==> config.mk <==
export PLATFORM = asap7
export DESIGN_NAME = weights_packer
export DESIGN_NICKNAME = d
export VERILOG_FILES = /design/src/rtl/weights_packer.sv
export SDC_FILE = /design/constraint.sdc
export NUM_CORES = 1
export LEC_CHECK = 0
export ABC_AREA = 1
export BUFFER_PORTS_ARGS = -buffer_cell BUFx2_ASAP7_75t_R
export CELL_PAD_IN_SITES_DETAIL_PLACEMENT = 0
export CELL_PAD_IN_SITES_GLOBAL_PLACEMENT = 1
export CORE_AREA = 2.5 2.5 13.6 13.8
export CORNER = TC
export CTS_BUF_LIST = BUFx8_ASAP7_75t_R
export CTS_CLUSTER_DIAMETER = 20
export DETAILED_ROUTE_END_ITERATION = 10
export DIE_AREA = 0 0 16.1 16.3
export PLACE_DENSITY = 0.8
export SYNTH_ARGS = -nofsm -noshare
export SYNTH_HDL_FRONTEND = slang
export SYNTH_SLANG_ARGS = --single-unit
==> constraint.sdc <==
# times in ps, capacitances in fF
create_clock -name clk -period 300 [get_ports clk]
set_input_delay 45 -clock clk [delete_from_list [all_inputs] [get_ports clk]]
set_output_delay 45 -clock clk [all_outputs]
set_load 5 [all_outputs]
==> src/rtl/weights_packer.sv <==
// Packs 8-bit weight bytes into BYTES_PER_WORD-byte words; 1-cycle latency, one-deep output register.
// Optional WEIGHTS_PACKER_PARITY_EN adds per-byte even parity (out_parity) registered with out_data.
module weights_packer #(
  parameter int BYTES_PER_WORD = 4,
  parameter int CNT_W          = $clog2(BYTES_PER_WORD)
) (
  input  logic                        clk,
  input  logic                        rst,
  input  logic                        flush,
  input  logic [7:0]                  in_data,
  input  logic                        in_valid,
  output logic                        in_ready,
  output logic [8*BYTES_PER_WORD-1:0] out_data,
  output logic                        out_valid,
  input  logic                        out_ready,
  output logic [CNT_W-1:0]            fill_level,
  output logic [15:0]                 words_out
`ifdef WEIGHTS_PACKER_PARITY_EN
  ,
  output logic [BYTES_PER_WORD-1:0]   out_parity
`endif
);

  localparam int N = BYTES_PER_WORD;
  localparam logic [CNT_W-1:0] LAST = CNT_W'(N - 1);

  logic [CNT_W-1:0]     cnt;
  logic [8*(N-1)-1:0]   acc;
  logic [8*N-1:0]       new_word;
  logic                 last;
  logic                 in_fire;
  logic                 out_fire;
  logic                 complete;

  assign last       = (cnt == LAST);
  // Only the final byte of a word waits on the output register.
  assign in_ready   = !flush && (!last || !out_valid || out_ready);
  assign in_fire    = in_valid && in_ready;
  assign out_fire   = out_valid && out_ready;
  assign complete   = in_fire && last;
  assign new_word   = {in_data, acc};
  assign fill_level = cnt;

  always_ff @(posedge clk or posedge rst) begin
    if (rst) begin
      cnt       <= '0;
      acc       <= '0;
      out_data  <= '0;
      out_valid <= 1'b0;
      words_out <= '0;
    end else begin
      if (flush) begin
        cnt <= '0;
      end else if (in_fire) begin
        if (last) begin
          out_data <= new_word;
          cnt      <= '0;
        end else begin
          acc[{cnt, 3'b000} +: 8] <= in_data;
          cnt                     <= cnt + CNT_W'(1);
        end
      end
      if (complete)
        out_valid <= 1'b1;
      else if (out_fire)
        out_valid <= 1'b0;
      if (out_fire)
        words_out <= words_out + 16'd1;
    end
  end

`ifdef WEIGHTS_PACKER_PARITY_EN
  logic [N-1:0] par_next;

  always_comb begin
    par_next = '0;
    for (int i = 0; i < N; i++)
      par_next[i] = ^new_word[8*i +: 8];
  end

  always_ff @(posedge clk or posedge rst) begin
    if (rst)
      out_parity <= '0;
    else if (complete)
      out_parity <= par_next;
  end
`endif

endmodule

==> asap7_excerpts/config.mk <==
# Some lines of asap7/config.mk
# The design's config.mk overrides what is set with ?=.
export DONT_USE_CELLS          = *x1p*_ASAP7* *xp*_ASAP7*
export DONT_USE_CELLS          += SDF* ICG*
export IO_PLACER_H             ?= M4
export IO_PLACER_V             ?= M5
export PLACE_DENSITY ?= 0.60
export MIN_ROUTING_LAYER       ?= M2
export MIN_CLK_ROUTING_LAYER   ?= M4
export MAX_ROUTING_LAYER       ?= M7
==> asap7_excerpts/tech.lef <==
# Some lines of asap7/lef/asap7_tech_1x_201209.lef
LAYER M1
  TYPE ROUTING ;
  DIRECTION VERTICAL ;
  PITCH 0.036 ;
  WIDTH 0.018 ;
END M1
LAYER M2
  TYPE ROUTING ;
  DIRECTION HORIZONTAL ;
  WIDTH 0.018 ;
  PITCH 0.045 0.036 ;
END M2
LAYER M3
  TYPE ROUTING ;
  DIRECTION VERTICAL ;
  PITCH 0.036 ;
  WIDTH 0.018 ;
END M3
LAYER M4
  TYPE ROUTING ;
  DIRECTION HORIZONTAL ;
  PITCH 0.048 ;
  WIDTH 0.024 ;
END M4
LAYER M5
  TYPE ROUTING ;
  DIRECTION VERTICAL ;
  PITCH 0.048 ;
  WIDTH 0.024 ;
END M5
LAYER M6
  TYPE ROUTING ;
  DIRECTION HORIZONTAL ;
  PITCH 0.064 ;
  WIDTH 0.032 ;
END M6
LAYER M7
  TYPE ROUTING ;
  DIRECTION VERTICAL ;
  PITCH 0.064 ;
  WIDTH 0.032 ;
  TYPE ROUTING ;
  DIRECTION VERTICAL ;
END M7
# Some lines of asap7/lef/asap7sc7p5t_28_R_1x_220121a.lef
SITE asap7sc7p5t
  CLASS CORE ;
  SIZE 0.054 BY 0.270 ;
END asap7sc7p5t
==> asap7_excerpts/setRC.tcl <==
# Some lines of asap7/setRC.tcl
# kohm/um and fF/um, for estimates until the routed wires are extracted.
set_layer_rc -layer M2 -resistance 4.62311E-02 -capacitance 1.84542E-01
set_layer_rc -layer M3 -resistance 3.63251E-02 -capacitance 1.53955E-01
set_layer_rc -layer M4 -resistance 2.03083E-02 -capacitance 1.89434E-01
set_layer_rc -layer M5 -resistance 1.93005E-02 -capacitance 1.71593E-01
set_layer_rc -layer M6 -resistance 1.18619E-02 -capacitance 1.76146E-01
set_layer_rc -layer M7 -resistance 1.25311E-02 -capacitance 1.47030E-01
set_wire_rc -signal -resistance 3.23151E-02 -capacitance 1.73323E-01
set_wire_rc -clock -resistance 5.13971E-02 -capacitance 1.44549E-01
==> asap7_excerpts/cells.lib <==
/* Parts of the Liberty data used for synthesis and timing (excerpt, values as in the source). It
   holds, for a selection of cell families, the type with the most total area after synthesis of the
   first run. Some cells of the worst setup path after layout of the first run are included. Delay
   tables are given for some arcs of that path, cut to the rows and columns near its slews and
   loads. Of an arc's conditions, only those that set its delay on the path are kept. Further tables
   are examples, with their first few index points only. Units and nominal conditions, the same in
   each file, are given once. Other cells, attributes and tables are omitted. */
/* asap7/lib/NLDM/asap7sc7p5t_AO_RVT_TT_nldm_211120.lib.gz */
library (asap7sc7p5t_AO_RVT_TT_nldm_211120) {
  delay_model : table_lookup;
  capacitive_load_unit (1,ff);
  leakage_power_unit : "1pW";
  time_unit : "1ps";
  voltage_unit : "1V";
  nom_temperature : 25;
  nom_voltage : 0.7;
  operating_conditions (PVT_0P7V_25C) {
    process : 1;
    temperature : 25;
    voltage : 0.7;
  }
  lu_table_template (delay_template_7x7_x1) {
    variable_1 : input_net_transition;
    variable_2 : total_output_net_capacitance;
  }
  cell (AO21x1_ASAP7_75t_R) {
    area : 0.08748;
    pin (Y) {
      direction : output;
      function : "(A1 * A2) + (B)";
      max_capacitance : 46.08;
      timing () {
        related_pin : "B";
        timing_sense : positive_unate;
        timing_type : combinational;
        when : "(!A1 * A2)";
        cell_rise (delay_template_7x7_x1) {
          index_1 ("20, 40");
          index_2 ("0.72, 1.44");
          values ( \
            "18.483, 21.5831", \
            "22.6296, 25.7789" \
          );
        }
      }
    }
    pin (A1) {
      direction : input;
      capacitance : 0.556025;
      rise_capacitance : 0.556025;
      fall_capacitance : 0.547479;
    }
    pin (A2) {
      direction : input;
      capacitance : 0.57002;
      rise_capacitance : 0.57002;
      fall_capacitance : 0.56961;
    }
    pin (B) {
      direction : input;
      capacitance : 0.570737;
      rise_capacitance : 0.56451;
      fall_capacitance : 0.570737;
    }
  }
}
/* asap7/lib/NLDM/asap7sc7p5t_INVBUF_RVT_TT_nldm_220122.lib.gz */
library (asap7sc7p5t_INVBUF_RVT_TT_nldm_211120) {
  lu_table_template (delay_template_7x7_x1) {
    variable_1 : input_net_transition;
    variable_2 : total_output_net_capacitance;
  }
  cell (INVx1_ASAP7_75t_R) {
    area : 0.04374;
    leakage_power () {
      value : 51.1588;
    }
    pin (Y) {
      direction : output;
      function : "!A";
      max_capacitance : 46.08;
      timing () {
        related_pin : "A";
        timing_sense : negative_unate;
        timing_type : combinational;
        cell_fall (delay_template_7x7_x1) {
          index_1 ("20, 40, 80");
          index_2 ("2.88, 5.76, 11.52");
          values ( \
            "18.4017, 27.697, 46.399", \
            "24.5832, 35.049, 53.655", \
            "33.1966, 47.1425, 68.0362" \
          );
        }
      }
    }
    pin (A) {
      direction : input;
      capacitance : 0.619928;
      rise_capacitance : 0.619928;
      fall_capacitance : 0.619647;
    }
  }
}
/* asap7/lib/NLDM/asap7sc7p5t_SEQ_RVT_TT_nldm_220123.lib */
library (asap7sc7p5t_SEQ_RVT_TT_nldm_220123) {
  lu_table_template (delay_template_7x7) {
    variable_1 : input_net_transition;
    variable_2 : total_output_net_capacitance;
  }
  power_lut_template (passive_power_template_7x1) {
    variable_1 : input_transition_time;
  }
  cell (DFFASRHQNx1_ASAP7_75t_R) {
    area : 0.37908;
    leakage_power () {
      value : 288.555;
    }
    pin (QN) {
      direction : output;
      function : "IQN";
      max_capacitance : 46.08;
      timing () {
        related_pin : "CLK";
        timing_sense : non_unate;
        timing_type : rising_edge;
        cell_rise (delay_template_7x7) {
          index_1 ("5, 10, 20");
          index_2 ("2.88, 5.76, 11.52");
          values ( \
            "65.0016, 79.1087, 103.387", \
            "66.7304, 80.8384, 105.117", \
            "70.0939, 84.197, 108.496" \
          );
        }
      }
    }
    pin (CLK) {
      direction : input;
      capacitance : 0.462899;
      rise_capacitance : 0.462899;
      fall_capacitance : 0.461096;
      internal_power () {
        when : "(!D * !RESETN * !SETN * !QN)";
        rise_power (passive_power_template_7x1) {
          index_1 ("5, 10");
          values ( \
            "0.267014, 0.264108" \
          );
        }
      }
    }
    pin (D) {
      direction : input;
      capacitance : 0.561679;
      rise_capacitance : 0.561679;
      fall_capacitance : 0.558755;
    }
    pin (RESETN) {
      direction : input;
      capacitance : 0.73979;
      rise_capacitance : 0.73979;
      fall_capacitance : 0.737324;
    }
    pin (SETN) {
      direction : input;
      capacitance : 1.07945;
      rise_capacitance : 1.07724;
      fall_capacitance : 1.07945;
    }
    ff (IQN,IQNN) {
      clear : "!SETN";
      clocked_on : "CLK";
      next_state : "!D";
      preset : "!RESETN";
    }
  }
}
/* asap7/lib/NLDM/asap7sc7p5t_SIMPLE_RVT_TT_nldm_211120.lib.gz */
library (asap7sc7p5t_SIMPLE_RVT_TT_nldm_211120) {
  lu_table_template (delay_template_7x7_x1) {
    variable_1 : input_net_transition;
    variable_2 : total_output_net_capacitance;
  }
  power_lut_template (power_template_7x7_x1) {
    variable_1 : input_transition_time;
    variable_2 : total_output_net_capacitance;
  }
  cell (NAND2x1_ASAP7_75t_R) {
    area : 0.08748;
    leakage_power () {
      value : 91.2355;
    }
    pin (Y) {
      direction : output;
      function : "(!A) + (!B)";
      max_capacitance : 46.08;
      timing () {
        related_pin : "A";
        timing_sense : negative_unate;
        timing_type : combinational;
        cell_rise (delay_template_7x7_x1) {
          index_1 ("80, 160");
          index_2 ("0.72, 1.44, 2.88");
          values ( \
            "29.1912, 34.8475, 43.9521", \
            "40.4332, 48.1528, 60.5689" \
          );
        }
      }
      internal_power () {
        related_pin : "B";
        rise_power (power_template_7x7_x1) {
          index_1 ("5, 10");
          index_2 ("0.72, 1.44, 2.88");
          values ( \
            "0.193895, 0.201608, 0.207855", \
            "0.186267, 0.19231, 0.1993" \
          );
        }
      }
    }
    pin (A) {
      direction : input;
      capacitance : 0.990183;
      rise_capacitance : 0.990183;
      fall_capacitance : 0.953971;
    }
    pin (B) {
      direction : input;
      capacitance : 0.990331;
      rise_capacitance : 0.988843;
      fall_capacitance : 0.990331;
    }
  }
  cell (NOR2x1_ASAP7_75t_R) {
    area : 0.08748;
    leakage_power () {
      value : 82.0628;
    }
    pin (Y) {
      direction : output;
      function : "(!A * !B)";
      max_capacitance : 46.08;
    }
    pin (A) {
      direction : input;
      capacitance : 1.00136;
      rise_capacitance : 0.963743;
      fall_capacitance : 1.00136;
    }
    pin (B) {
      direction : input;
      capacitance : 1.01718;
      rise_capacitance : 1.01718;
      fall_capacitance : 1.01471;
    }
  }
  cell (OR4x1_ASAP7_75t_R) {
    area : 0.10206;
    pin (Y) {
      direction : output;
      function : "(A) + (B) + (C) + (D)";
      max_capacitance : 46.08;
      timing () {
        related_pin : "A";
        timing_sense : positive_unate;
        timing_type : combinational;
        cell_fall (delay_template_7x7_x1) {
          index_1 ("10, 20, 40");
          index_2 ("5.76, 11.52, 23.04");
          values ( \
            "54.2586, 73.9771, 111.687", \
            "56.5837, 76.3293, 114.017", \
            "62.2446, 81.9758, 119.677" \
          );
        }
      }
    }
    pin (A) {
      direction : input;
      capacitance : 0.596175;
      rise_capacitance : 0.596175;
      fall_capacitance : 0.592498;
    }
    pin (B) {
      direction : input;
      capacitance : 0.551855;
      rise_capacitance : 0.541074;
      fall_capacitance : 0.551855;
    }
    pin (C) {
      direction : input;
      capacitance : 0.547777;
      rise_capacitance : 0.537029;
      fall_capacitance : 0.547777;
    }
    pin (D) {
      direction : input;
      capacitance : 0.567232;
      rise_capacitance : 0.554792;
      fall_capacitance : 0.567232;
    }
  }
}
# Use of the excerpt's cells after synthesis of the first run
# synth_cells_by_type
lib_cell	count	area_um2
DFFASRHQNx1	75	28.431
NAND2x1	79	6.911
NOR2x1	49	4.287
INVx1	94	4.112
AO21x1	29	2.537
OR4x1	2	0.204
types not in the excerpt (15)	80	9.462
all cells	408	55.943

# Cell delays on the worst setup path of the routed design of the first run
# Loads are pin plus wire capacitance. Wire resistance can move a delay away from a plain table lookup.
# layout_path_start
kind	reg-to-reg
launch_clock_arrival_ps	52.1
# layout_arcs
lib_cell	pins	edges	input_wire_delay_ps	in_slew_ps	output_load_fF	cell_delay_ps
DFFASRHQNx1	CLK -> QN	rise -> rise	0.0	14.8	3.03	69.0
INVx1	A -> Y	rise -> fall	0.2	41.0	3.20	25.7
OR4x1	A -> Y	fall -> fall	0.3	30.9	16.04	92.3
NAND2x1	A -> Y	fall -> rise	3.0	123.5	0.63	34.4
AO21x1	B -> Y	rise -> rise	0.0	33.8	0.66	21.1
# layout_capture
t_arrival_ps	298.2
required_time_ps	336.5
path_slack_ps	38.4

==> impl_metrics.csv, run 1 <==
group,metric,value,unit
outcome,status,"finished clean",
placement,hpwl,830.8,um
worst_setup_path,critPathMaxStageDelay,92,ps
pwr,p_int,0.5760,mW
synth,synth_xor_area_share,1.720,%
routing,first_pass_iters,4,
layout,final_common_cell,"INVx1",
floorplanning,coreArea,121.9,sq um
timing,slew_headroom,50.02,%
placement,io_buffers,64,
global_routing,m4_usage,2.429,%
global_routing,grt_pass1_vias,3414,
routing,drc_errors,0,
layout,antennaDiodeCount,0,
timing,finalCriticalPeriod,261.6,ps
layout,final_core_util,55.72,%
routing,avgViaCountPerCell,5.735,
pwr,switching_share,37.58,%
layout,regArea,28.43,sq um
layout,final_area,67.94,sq um
synth,yosysSeqAreaShare,50.82,%
synth,synth_comb_area_leader,"simple AND/OR/NAND/NOR gates",
worst_setup_path,path_cells,"INVx1 -> OR4x1 -> NAND2x1 -> AO21x1",
floorplanning,die_y,16.30,um
timing,clock.fmax,3822,MHz
pwr,power_frac_comb,34.7,%
clocking,cts-resized-gates,0,
layout,fill_cells,709,
timing,final-hold-violation-count,0,
floorplanning,io_pins,65,
timing,drv_slew,0,
layout,layout-drive-gt1-share,18.56,%
synth,synthAdderAreaFrac,0,%
synth,syn-instance-count,408,
placement,placed_cell_area,65.70,sq um
layout,nets,563,
worst_setup_path,startpoint_type,"register",
synth,syn_area_per_cell,0.1371,sq um
timing,min_period_over_period,87.21,%
pwr,seq_power_share,39.9,%
floorplanning,initial_core_util,45.87,%
pwr,peakVddDrop,5.345,mV
synth,synth-seq-cells,75,
clocking,cts_inserted_buffers,9,
min_path,hold_class,"in2reg",
floorplanning,rows,41,
clocking,cts_setup_buffers,0,
clocking,cts_root_buf,"BUFx8",
synth,syn-cell-area,55.94,sq um
clocking,clkSinkCount,75,
layout,layout_common_cells,"INVx1 (92), NAND2x1 (79), DFFASRHQNx1 (75), TIEHIx1 (75), BUFx2 (64)",
clocking,cts_tree,"done",
clocking,clock_latency,53,ps
worst_setup_path,cpMaxStageDelayCell,"OR4x1",
synth,synth_compound_area_share,13.37,%
worst_setup_path,crit_fanout,17,
timing,skew,2.587,ps
global_routing,use_m2,10.67,%
timing,worst_pin_slew,159.9,ps
pwr,power.leakage,45.05,nW
layout,multi_input_area,22.03,sq um
pwr,pwr_density_cell,13580,nW/um^2
timing,tns,0,ps
synth,synth-simple-area-share,24.29,%
synth,synth-warning-count,1,
layout,finalNonFillerCells,637,
pwr,switchingPower,0.3468,mW
clocking,cts_hold_buf,0,
worst_setup_path,cp_data_required_time,337,ps
global_routing,grt_max_degree,76,
clocking,clkTransAtPathRegs,16,ps
global_routing,grt_pass1_wl,1.764,mm
layout,syn2layout_area_growth,21.45,%
placement,gp_congestion,0.5351,
global_routing,use_m3,10.29,%
routing,routedWlPerCell,1.735,um
timing,setup-violations-final,0,
floorplanning,dieArea,262.4,sq um
routing,ant_nets,0,
routing,via_count,3653,
floorplanning,fp.dieW,16.10,um
synth,ys_types,21,
run,cap_violations,0,
timing,grt_setup_unrepaired,"false",
worst_setup_path,crit_type,"reg2reg",
worst_setup_path,end_kind,"register",
pwr,pwr-share-clk,25.5,%
clocking,cts_buffer_depth,2,
global_routing,grtUsageTotal,5.252,%
worst_setup_path,cp.arrival,298,ps
global_routing,top_usage_layer,"M2",
routing,drt-total-wl,1.105,mm
clocking,htreeDepth,3,
routing,drt_iter0_drc,67,
timing,whs,17.08,ps
global_routing,grt.overflow.total,0,
placement,placed_cells,621,
## state kept, by name, indices dropped and copies added, names as in the netlist
register / flops
out_data: 32
acc: 24
words_out: 16
fill_level: 2
out_valid: 1
## worst max-delay path, delay by kind of cell (launching register included)
| kind | cells | cell delay [ps] |
|---|---|---|
| AO/OA/AOI/OAI | 1 | 21 |
| AND/OR/NAND/NOR | 2 | 127 |
| buffers and inverters | 1 | 26 |
| flip-flops | 1 | 69 |
## path summary, 6_finish.rpt
path                          startpoint             to  slack [ps]  depth (start not counted)
max                        fill_level[0]  fill_level[1]          38                          4
min reg2reg                words_out[13]  words_out[13]          64                          1
min                           in_data[7]   out_data[31]          17                          3
max reg2reg                fill_level[0]  fill_level[1]          38                          4
min in group asynchronous            rst  words_out[13]          17                          3
max in group asynchronous            rst   out_data[23]         227                          3
## cells in the mapped netlist
cell	count	share of area, %
AND2x2	4	0.63
AND4x1	1	0.18
AO21x1	29	4.5
AOI21x1	5	1.0
AOI22x1	2	0.52
BUFx2	11	1.4
BUFx3	1	0.16
BUFx6f	3	0.78
DFFASRHQNx1	75	51
INVx1	94	7.3
NAND2x1	79	12
NAND2x2	1	0.26
NAND3x1	7	2.0
NOR2x1	49	7.7
NOR2x2	1	0.26
NOR3x1	2	0.57
OA21x2	1	0.18
OAI21x1	34	7.1
OR4x1	2	0.36
TIEHIx1	1	0.078
XOR2x2	6	1.7
## metal layers
layer,vias to the layer above,wire length (um)
M1,1414,-
M2,2028,402
M3,157,539
M4,54,100
M5,0,62
M6,0,0
M7,-,0
## stage by stage
step	worst slack (ps)	total power, mW
after floorplan	37.27	0.6224
after global placement	43.70	0.6955
after detailed placement	39.52	0.6980
after CTS	38.30	0.9344
after global routing	24.07	0.9598
final	38.36	0.9228
## power by group through the flow
stage,sequential [mW],clock [mW],combinational [mW]
after floorplan,0.371,0,0.251
after global placement,0.373,0,0.322
after detailed placement,0.374,0,0.324
final,0.368,0.235,0.320
after CTS,0.368,0.240,0.326
after global routing,0.372,0.249,0.339
## logic make-up (layout without fill, tap and decap cells)
group	Yosys count	in the layout
AOI/OAI and AO/OA	71	71
other	1	75
buffers and inverters	109	182
DFF	75	75
and+or+nand+nor	146	146
xor gates and xnor gates	6	6
## area by class of cell
cell class / count / area share [%]
flip-flops and latches: 75 / 41.85
multi-input cells: 223 / 32.42
repair buffers: 72 / 7.983
inverters: 94 / 6.094
tie cells: 75 / 4.828
well taps: 82 / 3.519
clock buffers: 11 / 2.833
clock inverters: 5 / 0.4721
No activity file was read; power rests on OpenSTA's default activity.
==> inputs of run 2 (changes only) <==
PLACE_DENSITY = 0.83   (was 0.8)
==> run 2 against run 1 <==
Compared with the run above: flip-flop and latch count unchanged; fmax about the same; clock power decreased by 4%; critical path depth decreased by 1; global-route usage about the same; clock skew increased by 0.97 ps; non-clock buffer count unchanged; first-iteration DRC count increased by 61%; highest routed layer unchanged; cell area decreased by 0.11%; register-to-register slack improved by 6 ps; sequential share of layout area about the same; sequential power about the same.
==> impl_metrics.csv, run 2 (synthesis gave the netlist of run 1 again) <==
group,metric,value,unit
floorplanning,io_pins,65,
global_routing,grt_max_degree,59,
worst_setup_path,path_buf_inv,1,
global_routing,grt.overflow.total,0,
pwr,pwr_density_cell,13460,nW/um^2
min_path,hold_class,"in2async",
clocking,clock_latency,53,ps
layout,syn2layout_area_growth,21.32,%
worst_setup_path,r2r_slack,44,ps
routing,via_count,3623,
worst_setup_path,critPathTopFamily,"flip-flops",
placement,placed_cells,621,
outcome,status,"finished clean",
global_routing,grtUsageTotal,5.228,%
clocking,cts_setup_buffers,0,
pwr,p_int,0.5660,mW
routing,ant_nets,0,
clocking,cts_root_buf,"BUFx8",
global_routing,grt_pass1_wl,1.760,mm
routing,routedWlPerCell,1.728,um
timing,setup-violations-final,0,
worst_setup_path,critPathMaxStageDelay,69,ps
timing,final-hold-violation-count,0,
layout,layout_common_cells,"INVx1 (93), NAND2x1 (79), DFFASRHQNx1 (75), TIEHIx1 (75), BUFx2 (64)",
timing,worst_pin_slew,137.2,ps
clocking,cts_hold_buf,0,
routing,drt-total-wl,1.099,mm
timing,tns,0,ps
worst_setup_path,crit_fanout,4,
routing,drt_iter0_drc,108,
routing,avgViaCountPerCell,5.697,
layout,multi_input_area,22.03,sq um
clocking,cts_inserted_buffers,9,
placement,dpl_worst_slack,45.40,ps
floorplanning,die_y,16.30,um
layout,nets,563,
worst_setup_path,cp_data_required_time,255,ps
clocking,cts-resized-gates,0,
layout,top_register,"out_data",
timing,skew,3.553,ps
pwr,pwr-share-clk,24.7,%
worst_setup_path,end_kind,"output pin",
clocking,htreeDepth,3,
layout,largest_reg_flops,32,
routing,drc_errors,0,
timing,drv_slew,0,
worst_setup_path,cp.arrival,217,ps
run,cap_violations,0,
pwr,power_frac_comb,35.1,%
timing,min_period_over_period,87.18,%
layout,antennaDiodeCount,0,
layout,largestRegisters,"out_data x32, acc x24, words_out x16",
pwr,seq_power_share,40.2,%
pwr,peakVddDrop,5.571,mV
placement,gp_congestion,0.5467,
clocking,cts_buffer_depth,2,
worst_setup_path,crit_type,"reg2out",
placement,io_buffers,64,
clocking,cts_tree,"done",
timing,slew_headroom,57.13,%
timing,clock.fmax,3824,MHz
timing,grt_setup_unrepaired,"false",
timing,timing.final.ws_setup,38.46,ps
layout,layout-drive-gt1-share,18.23,%
layout,finalNonFillerCells,636,
layout,final_core_util,55.66,%
timing,finalCriticalPeriod,261.5,ps
floorplanning,fp.dieW,16.10,um
worst_setup_path,startpoint_type,"register",
routing,first_pass_iters,3,
layout,fill_cells,702,
layout,final_common_cell,"INVx1",
floorplanning,rows,41,
worst_setup_path,cpMaxStageDelayCell,"DFFASRHQNx1",
pwr,power.leakage,45.09,nW
global_routing,grt_pass1_vias,3528,
floorplanning,dieArea,262.4,sq um
floorplanning,initial_core_util,45.87,%
floorplanning,coreArea,121.9,sq um
worst_setup_path,path_cells,"NOR2x1 -> AOI21x1 -> BUFx2",
clocking,clkTransAtPathRegs,16,ps
timing,whs,6.775,ps
placement,hpwl,856.8,um
clocking,clkSinkCount,75,
pwr,switchingPower,0.3477,mW
layout,regArea,28.43,sq um
pwr,switching_share,38.05,%
run 2: changes by cell type in the layout (fill, tap and decap cells not counted):
| cell | before | now |
|---|---|---|
| INVx4 | 0 | 3 |
| INVx2 | 5 | 3 |
| INVx3 | 2 | 0 |
| BUFx3 | 7 | 6 |
| BUFx6f | 1 | 2 |
| BUFx8 | 11 | 10 |
| INVx1 | 92 | 93 |
run 2: area by class of cell:
cell class / count / area share, %
Tie cell: 75 / 4.834
Clock buffer: 10 / 2.578
Sequential cell: 75 / 41.89
Multi-Input combinational cell: 223 / 32.46
Tap cell: 82 / 3.523
Clock inverter: 5 / 0.5371
Timing Repair Buffer: 72 / 8.077
Inverter: 94 / 6.101
run 2: path summary, 6_finish.rpt:
check	start	to	cells past startpoint
max	fill_level[1]	in_ready	3
min	rst	words_out[12]	2
max reg2reg	fill_level[1]	out_data[13]	7
min reg2reg	words_out[6]	words_out[6]	1
max in group asynchronous	rst	out_data[2]	3
min in group clk	in_data[6]	out_data[30]	3
run 2: metrics by stage:
| stage | total power [mW] | instance area, sq um |
|---|---|---|
| floorplan | 0.6224 | 59.18 |
| global route | 0.9506 | 67.87 |
| finish | 0.9138 | 67.87 |
| CTS | 0.9231 | 67.87 |
| detailed placement | 0.6986 | 65.76 |
| global placement | 0.6951 | 65.76 |
run 2: routing by layer:
metal | GRT usage (%) | wire length, um | vias up
M6 | 0 | 0 | 0
M2 | 10.68 | 401 | 1999
M4 | 2.458 | 99 | 53
M7 | 0 | 0 | -
M3 | 10.48 | 542 | 158
M5 | 1.934 | 55 | 0
M1 | - | - | 1413
run 2: power groups by stage:
stage / clock (mW) / sequential [mW] / combinational, mW
4_1_cts: 0.229 / 0.368 / 0.326
5_1_grt: 0.239 / 0.372 / 0.339
3_3_place_gp: 0 / 0.373 / 0.322
2_1_floorplan: 0 / 0.371 / 0.251
6_report: 0.225 / 0.368 / 0.321
3_5_place_dp: 0 / 0.374 / 0.325
run 2: worst register-to-register path: cells and delay by family, from the launching register on:
family          cells  stage delay [ps]
compound gates      1               28
buf+inv             1               43
flops               1               69
simple gates        5               97
==> inputs of run 3 (changes only) <==
BUFFER_PORTS_ARGS = -buffer_cell BUFx3_ASAP7_75t_R   (was -buffer_cell BUFx2_ASAP7_75t_R)
CORE_AREA = 2.5 2.5 13.7 13.9   (was 2.5 2.5 13.6 13.8)
CTS_BUF_LIST = not set   (was BUFx8_ASAP7_75t_R)
DIE_AREA = 0 0 16.2 16.4   (was 0 0 16.1 16.3)
PLACE_DENSITY = 0.81   (was 0.83)
==> run 3 against run 2 <==
Compared with the run above: sequential power hardly changed; clock power is 19% lower; register-to-register slack worse by 4 ps; setup slack worse by 9.8 ps; sequential share of layout area is 0.60 points lower; critical endpoint unchanged; largest cell class unchanged; count of clock-buffer cells in the layout stayed put; clock skew is 0.42 ps higher; non-clock buffer count is 8 higher; first-iteration DRC count is 27% lower; via count is 2.0% higher; cell count is 1.4% higher; utilization is 0.26 points higher.
==> impl_metrics.csv, run 3 (synthesis gave the netlist of run 1 again) <==
group,metric,value,unit
layout,antennaDiodeCount,0,
clocking,clkSinkCount,75,
global_routing,grtUsageTotal,5.215,%
worst_setup_path,startpoint_type,"register",
pwr,p_int,0.5369,mW
layout,largestRegisters,"out_data x32, acc x24, words_out x16",
clocking,cts_hold_buf,3,
pwr,peakVddDrop,5.342,mV
floorplanning,rows,41,
timing,clock.fmax,3686,MHz
clocking,clkTransAtPathRegs,25,ps
global_routing,grt_pass1_wl,1.767,mm
clocking,cts_inserted_buffers,9,
timing,setup-violations-final,0,
layout,layout_common_cells,"INVx1 (92), NAND2x1 (79), DFFASRHQNx1 (75), TIEHIx1 (75), BUFx3 (71)",
layout,final_area,68.86,sq um
timing,drv_slew,0,
routing,ant_nets,0,
clocking,cts_root_buf,"BUFx4",
clocking,cts_buffer_depth,2,
worst_setup_path,crit_type,"reg2out",
pwr,pwr_density_cell,12910,nW/um^2
routing,drt_iter0_drc,79,
timing,worst_pin_slew,140.2,ps
layout,syn2layout_area_growth,23.09,%
worst_setup_path,r2r_start,"fill_level[0]",
timing,whs,2.682,ps
layout,nets,571,
routing,routedWlPerCell,1.727,um
floorplanning,coreArea,123.1,sq um
timing,final-hold-violation-count,0,
floorplanning,initial_core_util,45.43,%
timing,finalCriticalPeriod,271.3,ps
placement,gp_congestion,0.5359,
global_routing,grt_max_degree,76,
clocking,clock_latency,63,ps
placement,io_buffers,64,
layout,top_register,"out_data",
clocking,cts_tree,"done",
worst_setup_path,cp.arrival,226,ps
pwr,pwr-share-clk,20.5,%
layout,largest_reg_flops,32,
layout,final_common_cell,"INVx1",
routing,first_pass_iters,4,
worst_setup_path,end_kind,"output pin",
pwr,switching_share,39.58,%
global_routing,grt.overflow.total,0,
floorplanning,dieArea,265.7,sq um
pwr,power.leakage,48.08,nW
pwr,power_frac_comb,38.2,%
clocking,cts_setup_buffers,0,
floorplanning,die_y,16.40,um
timing,skew,3.974,ps
placement,placed_cell_area,66.78,sq um
routing,via_count,3695,
timing,tns,0,ps
routing,drc_errors,0,
timing,slew_headroom,56.18,%
clocking,htreeDepth,3,
run,cap_violations,0,
routing,avgViaCountPerCell,5.729,
min_path,hold_start,"in_data[3]",
pwr,seq_power_share,41.3,%
floorplanning,io_pins,65,
routing,drt-total-wl,1.114,mm
placement,hpwl,843.9,um
min_path,hold_class,"in2reg",
pwr,switchingPower,0.3517,mW
layout,fill_cells,707,
worst_setup_path,crit_start,"fill_level[1]",
layout,layout-drive-gt1-share,19.72,%
floorplanning,fp.dieW,16.20,um
global_routing,grt_pass1_vias,3462,
worst_setup_path,cp_data_required_time,255,ps
timing,grt_setup_unrepaired,"false",
worst_setup_path,crit_fanout,4,
outcome,status,"finished clean",
clocking,cts-resized-gates,0,
timing,min_period_over_period,90.44,%
-- run 3: changes by cell type in the layout (fill, tap and decap cells not counted), sizes merged --
cell / previous run / this run
BUF: 82 / 90
INV: 99 / 100
-- run 3: critical path, stage by stage (launching register included) --
cell         delay (ps)
DFFASRHQNx1          73
NOR2x1               27
AOI21x1              29
BUFx3                32
-- run 3: layout make-up --
cell class              count  area [sq um]  area share, %
clock inverters             6        0.4811         0.6987
well taps                  82         2.391          3.472
inverters                  94         4.141          6.013
repair buffers             80         7.013          10.18
multi-input cells         223         22.03          31.99
tie cells                  75         3.281          4.764
flip-flops and latches     75         28.43          41.29
clock buffers              10         1.094          1.588
-- run 3: metrics by stage --
stage | worst slack (ps) | instances | power [mW] | utilization, %
6_report | 28.69 | 645 | 0.8887 | 55.92
5_1_grt | 20.79 | 645 | 0.9261 | 55.92
4_1_cts | 28.84 | 641 | 0.8983 | 55.68
3_5_place_dp | 47.08 | 622 | 0.7175 | 54.23
3_3_place_gp | 54.27 | 622 | 0.7145 | 54.23
2_1_floorplan | 37.27 | 482 | 0.6224 | -
-- run 3: final timing paths --
kind | end | slack, ps | depth (start not counted)
worst max-delay path | in_ready | 29 | 3
min in group asynchronous | out_data[6] | 9 | 3
max in group asynchronous | out_data[13] | 246 | 3
worst min-delay path | out_data[27] | 3 | 3
worst min register to register | words_out[13] | 62 | 1
worst max register to register | out_data[7] | 40 | 6
-- run 3: routing by layer --
metal / wire, um / global-route usage, % / vias up
M7: 0 / 0 / -
M6: 0 / 0 / 0
M5: 50 / 1.743 / 0
M4: 117 / 2.691 / 50
M3: 528 / 9.944 / 166
M2: 417 / 11.22 / 2049
M1: - / - / 1430
-- run 3: power groups by stage --
stage          Clock, mW  Combinational [mW]  Sequential [mW]
6_report           0.182               0.340            0.367
5_1_grt            0.196               0.360            0.371
4_1_cts            0.186               0.345            0.367
3_5_place_dp           0               0.343            0.375
3_3_place_gp           0               0.341            0.373
2_1_floorplan          0               0.251            0.371
